File: config.mk
export PLATFORM = asap7
export DESIGN_NAME = ball_controller
export DESIGN_NICKNAME = d
export VERILOG_FILES = /design/src/rtl/ball_controller.sv
export SDC_FILE = /design/constraint.sdc
export NUM_CORES = 1
export LEC_CHECK = 0
export BUFFER_PORTS_ARGS = -buffer_cell BUFx4_ASAP7_75t_R
export CORE_MARGIN = 1
export CORE_UTILIZATION = 57
export CORNER = TC
export DETAILED_ROUTE_END_ITERATION = 8
export PLACE_DENSITY = 0.79
export SYNTH_ARGS = -nofsm -noshare
export SYNTH_HDL_FRONTEND = slang
export SYNTH_SLANG_ARGS = --single-unit
File: constraint.sdc
# times in ps, capacitances in fF
create_clock -name clk -period 1150 [get_ports clk]
set_clock_uncertainty 10 [all_clocks]
set_input_delay 287.5 -clock clk [delete_from_list [all_inputs] [get_ports clk]]
set_output_delay 287.5 -clock clk [all_outputs]
set_load 1 [all_outputs]
File: src/rtl/ball_controller.sv
// ball_controller: frame-driven ball sequencer handling serve, wall/paddle bounces, goals, scores and game over.
module ball_controller #(
    parameter int SCREEN_W      = 640,
    parameter int SCREEN_H      = 480,
    parameter int BALL_R        = 4,
    parameter int PADDLE_L_X    = 20,
    parameter int PADDLE_R_X    = 619,
    parameter int PADDLE_HALF_H = 32,
    parameter int SPEED         = 2,
    parameter int SERVE_FRAMES  = 60,
    parameter int MAX_SCORE     = 9
) (
    input  logic       clk,
    input  logic       reset,
    input  logic       frame_tick,
    input  logic       start,
    input  logic [9:0] ball_center_x,
    input  logic [9:0] ball_center_y,
    input  logic [9:0] paddle_left_y,
    input  logic [9:0] paddle_right_y,
    output logic [3:0] cw_ballMovement,
    output logic [3:0] score_left,
    output logic [3:0] score_right,
    output logic       goal_left,
    output logic       goal_right,
    output logic       game_over
);
    typedef enum logic [2:0] {CENTER, SERVE, IDLE, CHECK, MOVE, OVER} state_t;
    state_t state_q, state_d;
    logic dir_x_q, dir_x_d, dir_y_q, dir_y_d;
    logic [3:0] score_l_q, score_l_d, score_r_q, score_r_d;
    logic [7:0] serve_q, serve_d;
    logic [3:0] step_q, step_d;
    logic goal_l_q, goal_l_d, goal_r_q, goal_r_d, over_q, over_d;
    logic [3:0] code_q, code_d;
    logic [10:0] bx, by, pl, pr;
    logic hit_goal_r, hit_goal_l, hit_top, hit_bot, hit_pl, hit_pr;
    assign bx = {1'b0, ball_center_x};
    assign by = {1'b0, ball_center_y};
    assign pl = {1'b0, paddle_left_y};
    assign pr = {1'b0, paddle_right_y};
    // Subtractions are moved to the other side so 11-bit compares never wrap.
    assign hit_goal_r = bx <= 11'(BALL_R);
    assign hit_goal_l = bx >= 11'(SCREEN_W - 1 - BALL_R);
    assign hit_top    = by <= 11'(BALL_R);
    assign hit_bot    = by >= 11'(SCREEN_H - 1 - BALL_R);
    assign hit_pl = !dir_x_q && bx <= 11'(PADDLE_L_X + BALL_R) && bx + 11'd8 > 11'(PADDLE_L_X + BALL_R)
                    && by <= pl + 11'(PADDLE_HALF_H) && pl <= by + 11'(PADDLE_HALF_H);
    assign hit_pr = dir_x_q && bx + 11'(BALL_R) >= 11'(PADDLE_R_X) && bx + 11'(BALL_R) < 11'(PADDLE_R_X + 8)
                    && by <= pr + 11'(PADDLE_HALF_H) && pr <= by + 11'(PADDLE_HALF_H);
    always_comb begin
        state_d   = state_q;
        dir_x_d   = dir_x_q;
        dir_y_d   = dir_y_q;
        score_l_d = score_l_q;
        score_r_d = score_r_q;
        serve_d   = serve_q;
        step_d    = step_q;
        goal_l_d  = 1'b0;
        goal_r_d  = 1'b0;
        case (state_q)
            CENTER: begin
                state_d = SERVE;
                serve_d = '0;
            end
            SERVE: if (frame_tick) begin
                serve_d = serve_q + 8'd1;
                state_d = serve_q == 8'(SERVE_FRAMES - 1) ? IDLE : SERVE;
            end
            IDLE: if (frame_tick) begin
                step_d  = 4'(SPEED);
                state_d = CHECK;
            end
            CHECK: if (hit_goal_r) begin
                score_r_d = score_r_q + 4'(score_r_q != 4'(MAX_SCORE));
                goal_r_d  = 1'b1;
                dir_x_d   = 1'b0;
                state_d   = score_r_d == 4'(MAX_SCORE) ? OVER : CENTER;
            end else if (hit_goal_l) begin
                score_l_d = score_l_q + 4'(score_l_q != 4'(MAX_SCORE));
                goal_l_d  = 1'b1;
                dir_x_d   = 1'b1;
                state_d   = score_l_d == 4'(MAX_SCORE) ? OVER : CENTER;
            end else begin
                dir_y_d = hit_top ? 1'b1 : hit_bot ? 1'b0 : dir_y_q;
                dir_x_d = hit_pl ? 1'b1 : hit_pr ? 1'b0 : dir_x_q;
                state_d = MOVE;
            end
            MOVE: begin
                step_d  = step_q - 4'd1;
                state_d = step_q == 4'd1 ? IDLE : CHECK;
            end
            OVER: state_d = OVER;
            default: state_d = CENTER;
        endcase
        // A restart discards anything the current cycle decided, directions included.
        if (start) begin
            state_d   = CENTER;
            dir_x_d   = dir_x_q;
            dir_y_d   = dir_y_q;
            score_l_d = '0;
            score_r_d = '0;
            goal_l_d  = 1'b0;
            goal_r_d  = 1'b0;
        end
        over_d = state_d == OVER;
        code_d = state_d == CENTER ? 4'b0101 :
                 state_d != MOVE   ? 4'b0000 :
                 dir_x_d ? (dir_y_d ? 4'b0001 : 4'b0100) : (dir_y_d ? 4'b0011 : 4'b0010);
    end
    always_ff @(posedge clk) begin
        if (reset) begin
            state_q   <= CENTER;
            dir_x_q   <= 1'b1;
            dir_y_q   <= 1'b1;
            score_l_q <= '0;
            score_r_q <= '0;
            serve_q   <= '0;
            step_q    <= '0;
            goal_l_q  <= 1'b0;
            goal_r_q  <= 1'b0;
            over_q    <= 1'b0;
            code_q    <= 4'b0101;
        end else begin
            state_q   <= state_d;
            dir_x_q   <= dir_x_d;
            dir_y_q   <= dir_y_d;
            score_l_q <= score_l_d;
            score_r_q <= score_r_d;
            serve_q   <= serve_d;
            step_q    <= step_d;
            goal_l_q  <= goal_l_d;
            goal_r_q  <= goal_r_d;
            over_q    <= over_d;
            code_q    <= code_d;
        end
    end
    assign cw_ballMovement = code_q;
    assign score_left      = score_l_q;
    assign score_right     = score_r_q;
    assign goal_left       = goal_l_q;
    assign goal_right      = goal_r_q;
    assign game_over       = over_q;
endmodule
==> results of run 1 <==
==> per-layer routing <==
layer	GRT usage, %	routed length [um]
M6	0	0
M4	1.89	56
M7	0	0
M2	18.4	302
M5	2.67	30
M3	22.6	496
==> power by group through the flow <==
| stage | sequential (uW) | clock, uW | combinational, uW |
|---|---|---|---|
| global route | 32.0 | 20.3 | 27.7 |
| CTS | 32.1 | 19.2 | 26.6 |
| floorplan | 33.3 | 0 | 20.2 |
| global placement | 33.4 | 0 | 26.3 |
| detailed placement | 33.4 | 0 | 26.5 |
| finish | 32.1 | 19.1 | 26.7 |
==> critical path: stages <==
cell     delay (ps)
BUFx4            34
XOR2x2           46
NAND3x1          10
OR5x1            49
OR4x1            39
AO31x2           21
AO32x1           33
NAND3x1          22
AO221x1          26
==> flip-flops by register name, summed over array words and instances (netlist names) <==
signal,count
step_q,4
dir_y_q,1
score_left,4
dir_x_q,1
serve_q,8
score_right,4
game_over,1
goal_right,1
state_q,3
goal_left,1
cw_ballMovement,3
==> worst paths after layout <==
path | from | end | slack (ps) | cells past startpoint
max reg2reg | state_q[0] | serve_q[6] | 798 | 8
min | step_q[3] | step_q[3] | 56 | 2
max | ball_center_y[5] | dir_x_q | 606 | 9
min reg2reg | step_q[3] | step_q[3] | 56 | 2
==> area by class of cell <==
| cell class | count | area share, % |
|---|---|---|
| multi-input cells | 286 | 61.7 |
| flip-flops and latches | 31 | 17.7 |
| repair buffers | 57 | 11.4 |
| inverters | 47 | 4.03 |
| well taps | 64 | 3.66 |
| clock buffers | 8 | 1.32 |
| tie cells | 1 | 0.0858 |
==> cell families (layout without fill, tap and decap cells) <==
family	count (synthesis)	after routing	share of synthesized area, %
AOI/OAI and AO/OA	97	97	25.9
xor gates and xnor gates	29	29	10.5
adders and majority gates	6	6	1.78
buffers and inverters	67	112	8.46
DFF	31	31	20.4
other	1	1	0.0987
and+or+nand+nor	154	154	32.9
==> through the flow <==
step	area, sq um	cells	total power [uW]	worst slack [ps]	utilization [%]
6_report	51.0	494	77.8	606	67.4
5_1_grt	51.0	494	80.0	604	67.4
4_1_cts	51.0	494	77.8	610	67.4
3_5_place_dp	50.3	486	60.0	552	66.5
3_3_place_gp	50.3	486	59.7	553	66.5
2_1_floorplan	44.3	385	53.5	574	-
==> layout by cell type, fill, tap and decap left out, types with 3 or more instances in the layout <==
| cell type | instances |
|---|---|
| AND2x2 | 19 |
| AND3x1 | 24 |
| AND4x1 | 5 |
| AND5x1 | 5 |
| AO21x1 | 23 |
| AO221x1 | 6 |
| AO22x1 | 8 |
| AO32x1 | 4 |
| AOI21x1 | 6 |
| BUFx2 | 6 |
| BUFx4 | 57 |
| DFFHQNx1 | 31 |
| INVx1 | 47 |
| MAJx2 | 6 |
| NAND2x1 | 28 |
| NAND3x1 | 3 |
| NOR2x1 | 12 |
| OA211x2 | 9 |
| OA21x2 | 18 |
| OA22x2 | 3 |
| OAI21x1 | 7 |
| OR2x2 | 14 |
| OR3x1 | 26 |
| OR4x1 | 9 |
| OR5x1 | 4 |
| XNOR2x2 | 20 |
| XOR2x2 | 9 |
==> impl_metrics.ini, run 1 <==
[setup_path]
cp_data_required_time_ps = 1177
crit_arrival_ps = 571
critPathKind = primary input to flip-flop
worstSetupStartpointType = primary input
cp_max_fo = 16
worstSetupEndpointType = flip-flop

[cells_and_area]
final_nets = 473
multiInputGateArea_sq_um = 31.5
antenna_cells = 0
syn2layout_area_growth_pct = 15.0
fillCellCount = 430
regArea_sq_um = 9.04
drive_gt1_share_pct = 40.5

[sta]
setup_tns_ps = 0
hold_slack_ps = 56.4
grt_setup_unrepaired = false
slew_headroom_pct = 74.3
min_period_ps = 544
final.period_utilization_pct = 47.3
worst_slew_pin_slew_ps = 82.3
max_freq_ghz = 1.84
drv_slew = 0
timing.final.setup_violations = 0
finalHoldViolations = 0

[floorplanning]
coreArea_sq_um = 75.6
io_pins = 59
die_w_um = 10.8
start_util_pct = 58.6
die-area_sq_um = 117
core.rowCount = 32
die_height_um = 10.8

[synthesis]
synth.largest_area_cell = DFFHQNx1
synthDistinctLibCells = 42
synthArstFlopShare_pct = 0
synth_top_area_share_pct = 20.4
netlist_area_sq_um = 44.3
synth.ff_latch_count = 31
syn_inst = 385
avgSynthCellArea_sq_um = 0.115
synth.most_common_cell = INVx1
synth_common_cells = 47 x INVx1, 31 x DFFHQNx1, 28 x NAND2x1
synth_ff_type = DFFHQNx1
seq_area_frac_synth_pct = 20.4
yosys_warnings = 1
synth_area_leaders = DFFHQNx1 20%, XNOR2x2 7.2%, NAND2x1 5.5%
synth_nets = 429

[power_and_ir_drop]
p_sw_share_pct = 30.0
internal-power_uw = 54.5
pwr-share-comb_pct = 34.3
vdd_drop_max_mv = 0.630
p_clk_share_pct = 24.6
p_seq_share_pct = 41.2
p_sw_uw = 23.3
powerDensity_mw_per_mm2 = 1530
p_leak_uw = 0.0444

[run]
maxCapViolations = 0

[clock_tree]
numCtsBuffers = 5
clock-sinks = 31
clockBufferDepth = 2
htree_levels = 2
hold_buffers = 0
insertion_delay_ps = 50
cts-resized-gates = 0
path_clk_slew_ps = 29
cts_root_buf = BUFx2
cts_tree = done
post-cts-setup-buffers = 0

[global_routing]
grt.overflow.total = 0
grt_max_degree = 18
grtUsageTotal_pct = 9.55
grt_pass1_wl_um = 1450
grt_pass1_vias = 3407

[drt]
ant_nets = 0
drtIter0Drc = 92
vias = 3535
firstDrtPassIters = 4
wl_per_cell_um = 1.79
wirelength_um = 885
vias_per_cell = 7.16
drc = 0

[placement]
place.gp.congestion = 0.521
io_buffers = 57
hpwl_um = 727

[outcome]
status = finished, final reports clean

[hold_path]
hp-class = flip-flop to flip-flop
No activity file was read; power rests on OpenSTA's default activity.
==> inputs of run 2 (changes only) <==
--- a/config.mk
+++ b/config.mk
@@ -5,6 +5,7 @@
 export SDC_FILE = /design/constraint.sdc
 export NUM_CORES = 1
 export LEC_CHECK = 0
+export ABC_AREA = 1
 export BUFFER_PORTS_ARGS = -buffer_cell BUFx4_ASAP7_75t_R
 export CORE_MARGIN = 1
 export CORE_UTILIZATION = 57
==> constraint.sdc (replaced) <==
# times in ps, capacitances in fF
create_clock -name clk -period 517 [get_ports clk]
set_clock_uncertainty 10 [all_clocks]
set_input_delay 129.25 -clock clk [delete_from_list [all_inputs] [get_ports clk]]
set_output_delay 129.25 -clock clk [all_outputs]
set_load 1 [all_outputs]
==> run 2 against run 1 <==
Effect of this change: cell count up 6.9%; cell area grew 1.0%; core utilization increased by 0.68 points; wire length down 13%; sequential share of layout area decreased by 0.18 points; die area is 0.46% lower; first-iteration DRC count fell by 40%; synthesized area decreased by 0.56%; worst hold slack worse by 14 ps; total power is 130% higher; flip-flop and latch count did not move; register-to-register slack lost 600 ps; critical endpoint is now cw_ballMovement[1]; highest routed layer unchanged.
==> impl_metrics.ini, run 2 <==
[setup_path]
worstSetupEndpointType = flip-flop
cp_slowest_cell = XOR2x2
cp-startpoint = ball_center_y[6]
crit_chain = BUFx4, XOR2x1, XOR2x2, NOR2x2, NAND2x1, NOR2x1, OAI21x1, AOI21x1, OAI21x1, NAND2x1, AOI21x1, AND2x4
worstSetupStartpointType = primary input
cp_data_required_time_ps = 546
max_stage_delay_ps = 42
crit_arrival_ps = 378
critPathKind = primary input to flip-flop
r2r-start = state_q[0]
cp_max_fo = 9

[synthesis]
yosys_warnings = 1
synthArstFlopShare_pct = 0
synth_ff_type = DFFHQNx1
synth.most_common_cell = INVx1
syn_inst = 407
synth.ff_latch_count = 31
seq_area_frac_synth_pct = 20.5
synth_top_area_share_pct = 20.5
synth_area_leaders = DFFHQNx1 21%, NAND2x1 8.5%, INVx1 7.6%
synth_nets = 451
synthDistinctLibCells = 40
synth_common_cells = 77 x INVx1, 43 x NAND2x1, 36 x NOR2x1
netlist_area_sq_um = 44.0
avgSynthCellArea_sq_um = 0.108
synth.largest_area_cell = DFFHQNx1

[power_and_ir_drop]
p_leak_uw = 0.0439
powerDensity_mw_per_mm2 = 3460
p_total_uw = 178
vdd_drop_max_mv = 0.921

[sta]
setup_tns_ps = 0
final.period_utilization_pct = 67.5
grt_setup_unrepaired = false
max_freq_ghz = 2.86
finalHoldViolations = 0
slew_headroom_pct = 71.4
hold_slack_ps = 42.9
min_period_ps = 349
worst_slew_pin_slew_ps = 91.5
timing.final.setup_violations = 0
layout_setup_ws_ps = 168
drv_slew = 0

[placement]
io_buffers = 57
hpwl_um = 694
place.gp.congestion = 0.538
dp_slack_ps = 112

[drt]
wl_per_cell_um = 1.45
m2_length_um = 274
firstDrtPassIters = 4
drc = 0
wl_m3_um = 404
ant_nets = 0
wirelength_um = 767
vias = 3309
wl_m4_um = 53
vias_per_cell = 6.27
drtIter0Drc = 55

[clock_tree]
cts-resized-gates = 0
path_clk_slew_ps = 27
htree_levels = 2
numCtsBuffers = 5
cts_tree = done
clock-sinks = 31
insertion_delay_ps = 51
clockBufferDepth = 2
post-cts-setup-buffers = 0
hold_buffers = 0
cts_root_buf = BUFx2

[hold_path]
hp-start = serve_q[3]
hp-class = flip-flop to flip-flop

[cells_and_area]
mostFrequentLayoutCells = 77 x INVx1, 57 x BUFx4, 43 x NAND2x1
largest_register = serve_q
final_common_cell = INVx1
drive_gt1_share_pct = 30.8
fillCellCount = 439
final_nets = 507
largest_reg_flops = 8
syn2layout_area_growth_pct = 16.8
antenna_cells = 0

[floorplanning]
start_util_pct = 58.3
die-area_sq_um = 116
coreArea_sq_um = 75.6
die_height_um = 10.8
io_pins = 59
core.rowCount = 32
die_w_um = 10.8

[global_routing]
grt.overflow.total = 0
grtUsageTotal_pct = 8.71
grt_max_degree = 13
grt_pass1_wl_um = 1320
grt_pass1_vias = 3273

[outcome]
status = finished, final reports clean

[run]
maxCapViolations = 0
## run 2: changes by cell type in the layout (fill, tap and decap cells not counted), moves of 13 or more
cell     delta
INVx1      +30
NOR2x1     +24
OAI21x1    +16
NAND2x1    +15
AOI21x1    +14
OR3x1      -13
## run 2: path summary, 6_finish.rpt
check | end | cells after the start | slack, ps
max | cw_ballMovement[1] | 12 | 168
min | serve_q[3] | 1 | 43
max reg2reg | cw_ballMovement[2] | 10 | 199
min reg2reg | serve_q[3] | 1 | 43
## run 2: where the power goes
group | internal (uW) | switching [uW] | leakage (uW)
clock | 18.7 | 23.2 | 0.000682
sequential | 71.0 | 0.605 | 0.00678
combinational | 29.5 | 35.3 | 0.0365
total | 119 | 59.1 | 0.0439
## run 2: metal layers
| metal | up-vias | part of all wire [%] | track usage (%) |
|---|---|---|---|
| M1 | 1424 | - | - |
| M2 | 1727 | 36 | 17.3 |
| M3 | 119 | 53 | 19.3 |
| M4 | 39 | 6.9 | 2.35 |
| M5 | 0 | 4.4 | 2.96 |
| M6 | 0 | 0 | 0 |
| M7 | - | 0 | 0 |
## run 2: cell type report
cell class	instances	area, sq um	area share (%)
multi-input cells	286	30.4	59.1
flip-flops and latches	31	9.04	17.6
repair buffers	57	5.82	11.3
inverters	81	3.62	7.03
well taps	64	1.87	3.63
clock buffers	8	0.671	1.30
tie cells	1	0.0437	0.0850
## run 2: cells by family (layout without fill, tap and decap cells)
family / Yosys count / in the layout / share of synthesized area [%]
flip-flops: 31 / 31 / 20.5
buffers and inverters: 89 / 146 / 10.3
adder cells (fa/ha/maj): 4 / 4 / 1.19
XOR/XNOR: 21 / 21 / 7.78
other: 1 / 1 / 0.0993
AO/OA/AOI/OAI: 93 / 93 / 23.9
AND/OR/NAND/NOR: 168 / 168 / 36.2
## run 2: stage by stage
stage                     area, sq um  cells  utilization, %
after floorplan                  44.0    407               -
after global routing             51.5    528            68.1
after detailed placement         50.8    520            67.2
after global placement           50.8    520            67.2
final                            51.5    528            68.1
after CTS                        51.5    528            68.1
## run 2: worst max-delay path, delay by kind of cell
family	cells	cell delay, ps
xor+xnor	2	74
simple gates	5	76
buf+inv	1	33
compound gates	4	63
==> inputs of run 3 (changes only) <==
--- a/config.mk
+++ b/config.mk
@@ -8,10 +8,10 @@
 export ABC_AREA = 1
 export BUFFER_PORTS_ARGS = -buffer_cell BUFx4_ASAP7_75t_R
 export CORE_MARGIN = 1
-export CORE_UTILIZATION = 57
+export CORE_UTILIZATION = 52
 export CORNER = TC
 export DETAILED_ROUTE_END_ITERATION = 8
-export PLACE_DENSITY = 0.79
+export PLACE_DENSITY = 0.76
 export SYNTH_ARGS = -nofsm -noshare
 export SYNTH_HDL_FRONTEND = slang
 export SYNTH_SLANG_ARGS = --single-unit
==> constraint.sdc (replaced) <==
# times in ps, capacitances in fF
create_clock -name clk -period 299 [get_ports clk]
set_clock_uncertainty 10 [all_clocks]
set_input_delay 74.75 -clock clk [delete_from_list [all_inputs] [get_ports clk]]
set_output_delay 74.75 -clock clk [all_outputs]
set_load 1 [all_outputs]
==> run 3 against run 2 <==
Effect of this change: register-to-register slack lost 190 ps; combinational power increased by 100%; clock power increased by 74%.
==> impl_metrics.ini, run 3 (synthesis gave the netlist of run 2 again) <==
[power_and_ir_drop]
internal-power_uw = 220
p_seq_share_pct = 37.8
p_clk_share_pct = 22.4
vdd_drop_max_mv = 2.13
pwr-share-comb_pct = 39.8
p_sw_uw = 106
p_sw_share_pct = 32.5
powerDensity_mw_per_mm2 = 5750
p_leak_uw = 0.0512

[placement]
place.gp.congestion = 0.553
hpwl_um = 731
io_buffers = 57
placed_area_sq_um = 56.0

[setup_path]
critPathKind = primary input to flip-flop
max_stage_delay_ps = 41
cp_max_fo = 10
crit_chain = BUFx4, XOR2x1, XOR2x2, NOR2x2, NAND2x1, NOR2x1, OAI21x1, AOI21x1, OAI21x1, NAND2x1, AOI21x1, AND2x4
cp_slowest_cell = XOR2x2
worstSetupEndpointType = flip-flop
crit_arrival_ps = 321
cp_top_family = simple AND/OR/NAND/NOR gates
worstSetupStartpointType = primary input
r2r_slack_ps = 13
cp_data_required_time_ps = 326
worst-path-buf-inv = 1

[sta]
slew_headroom_pct = 71.8
drv_slew = 0
finalHoldViolations = 0
min_period_ps = 293
grt_setup_unrepaired = false
max_freq_ghz = 3.41
worst_slew_pin_slew_ps = 90.3
timing.final.setup_violations = 0
final.period_utilization_pct = 98.1

[outcome]
status = finished, final reports clean

[cells_and_area]
largest_register = serve_q
fin_util_pct = 69.8
regArea_sq_um = 9.04
final_nets = 565
mostFrequentLayoutCells = 77 x INVx1, 57 x BUFx4, 56 x BUFx3
fin_area_sq_um = 56.7
antenna_cells = 0
final_common_cell = INVx1
largest_reg_flops = 8
drive_gt1_share_pct = 38.5
fillCellCount = 483
syn2layout_area_growth_pct = 28.8
multiInputGateArea_sq_um = 30.4

[clock_tree]
htree_levels = 2
cts-resized-gates = 0
insertion_delay_ps = 51
numCtsBuffers = 5
path_clk_slew_ps = 27
clockBufferDepth = 2
cts_tree = done
cts_root_buf = BUFx2
clock-sinks = 31

[global_routing]
grt_pass1_vias = 3502
grt_max_degree = 13
grtUsageTotal_pct = 8.39
grt_pass1_wl_um = 1410
grt.overflow.total = 0

[drt]
ant_nets = 0
drtIter0Drc = 90
drc = 0
wirelength_um = 799
vias = 3511
firstDrtPassIters = 3
wl_per_cell_um = 1.36
vias_per_cell = 5.97

[floorplanning]
start_util_pct = 54.2
die_height_um = 11.2
coreArea_sq_um = 81.3
die-area_sq_um = 126
core.rowCount = 33
die_w_um = 11.2
io_pins = 59

[hold_path]
hp-class = flip-flop to flip-flop

[run]
maxCapViolations = 0
[run 3: final cells by class]
type                       count  area share (%)
tie                            1          0.0771
multi-input combinational    286            53.6
timing repair buffer         115            19.4
sequential                    31            15.9
inverter                      81            6.38
clock buffer                   8            1.18
tap                           66            3.39
[run 3: metal layers]
metal	global-route usage, %	routed length (um)	share of wire (%)
M3	18.9	427	53
M5	2.53	32	4.0
M7	0	0	0
M4	2.05	51	6.4
M6	0	0	0
M2	16.9	288	36
[run 3: metrics by stage]
step	total power (uW)	setup TNS (ps)	hold slack [ps]	setup WS, ps	std cells
after floorplan	216	-55.2	41.4	-20.7	407
after global placement	257	-341	42.8	-46.4	579
after detailed placement	258	-370	43.1	-51.8	579
after CTS	326	0	42.3	2.54	587
after global routing	337	0	44.0	0.217	588
final	326	0	41.8	5.54	588
[run 3: what timing repair did]
item                       CTS  global route
setup buffers                0             1
hold buffers                 0             0
setup endpoints to repair    0             1
[run 3: path summary, 6_finish.rpt]
path | from | endpoint | cells after the start
worst max register to register | state_q[0] | score_right[3] | 8
worst max-delay path | ball_center_y[5] | cw_ballMovement[1] | 12
worst min-delay path | serve_q[3] | serve_q[3] | 1
worst min register to register | serve_q[3] | serve_q[3] | 1
[run 3: power by group through the flow]
stage	registers [uW]	logic [uW]	clock network (uW)
after global routing	123	136	77.6
final	123	130	73.0
after CTS	123	130	73.4
after detailed placement	129	129	0
after global placement	129	128	0
after floorplan	129	86.5	0
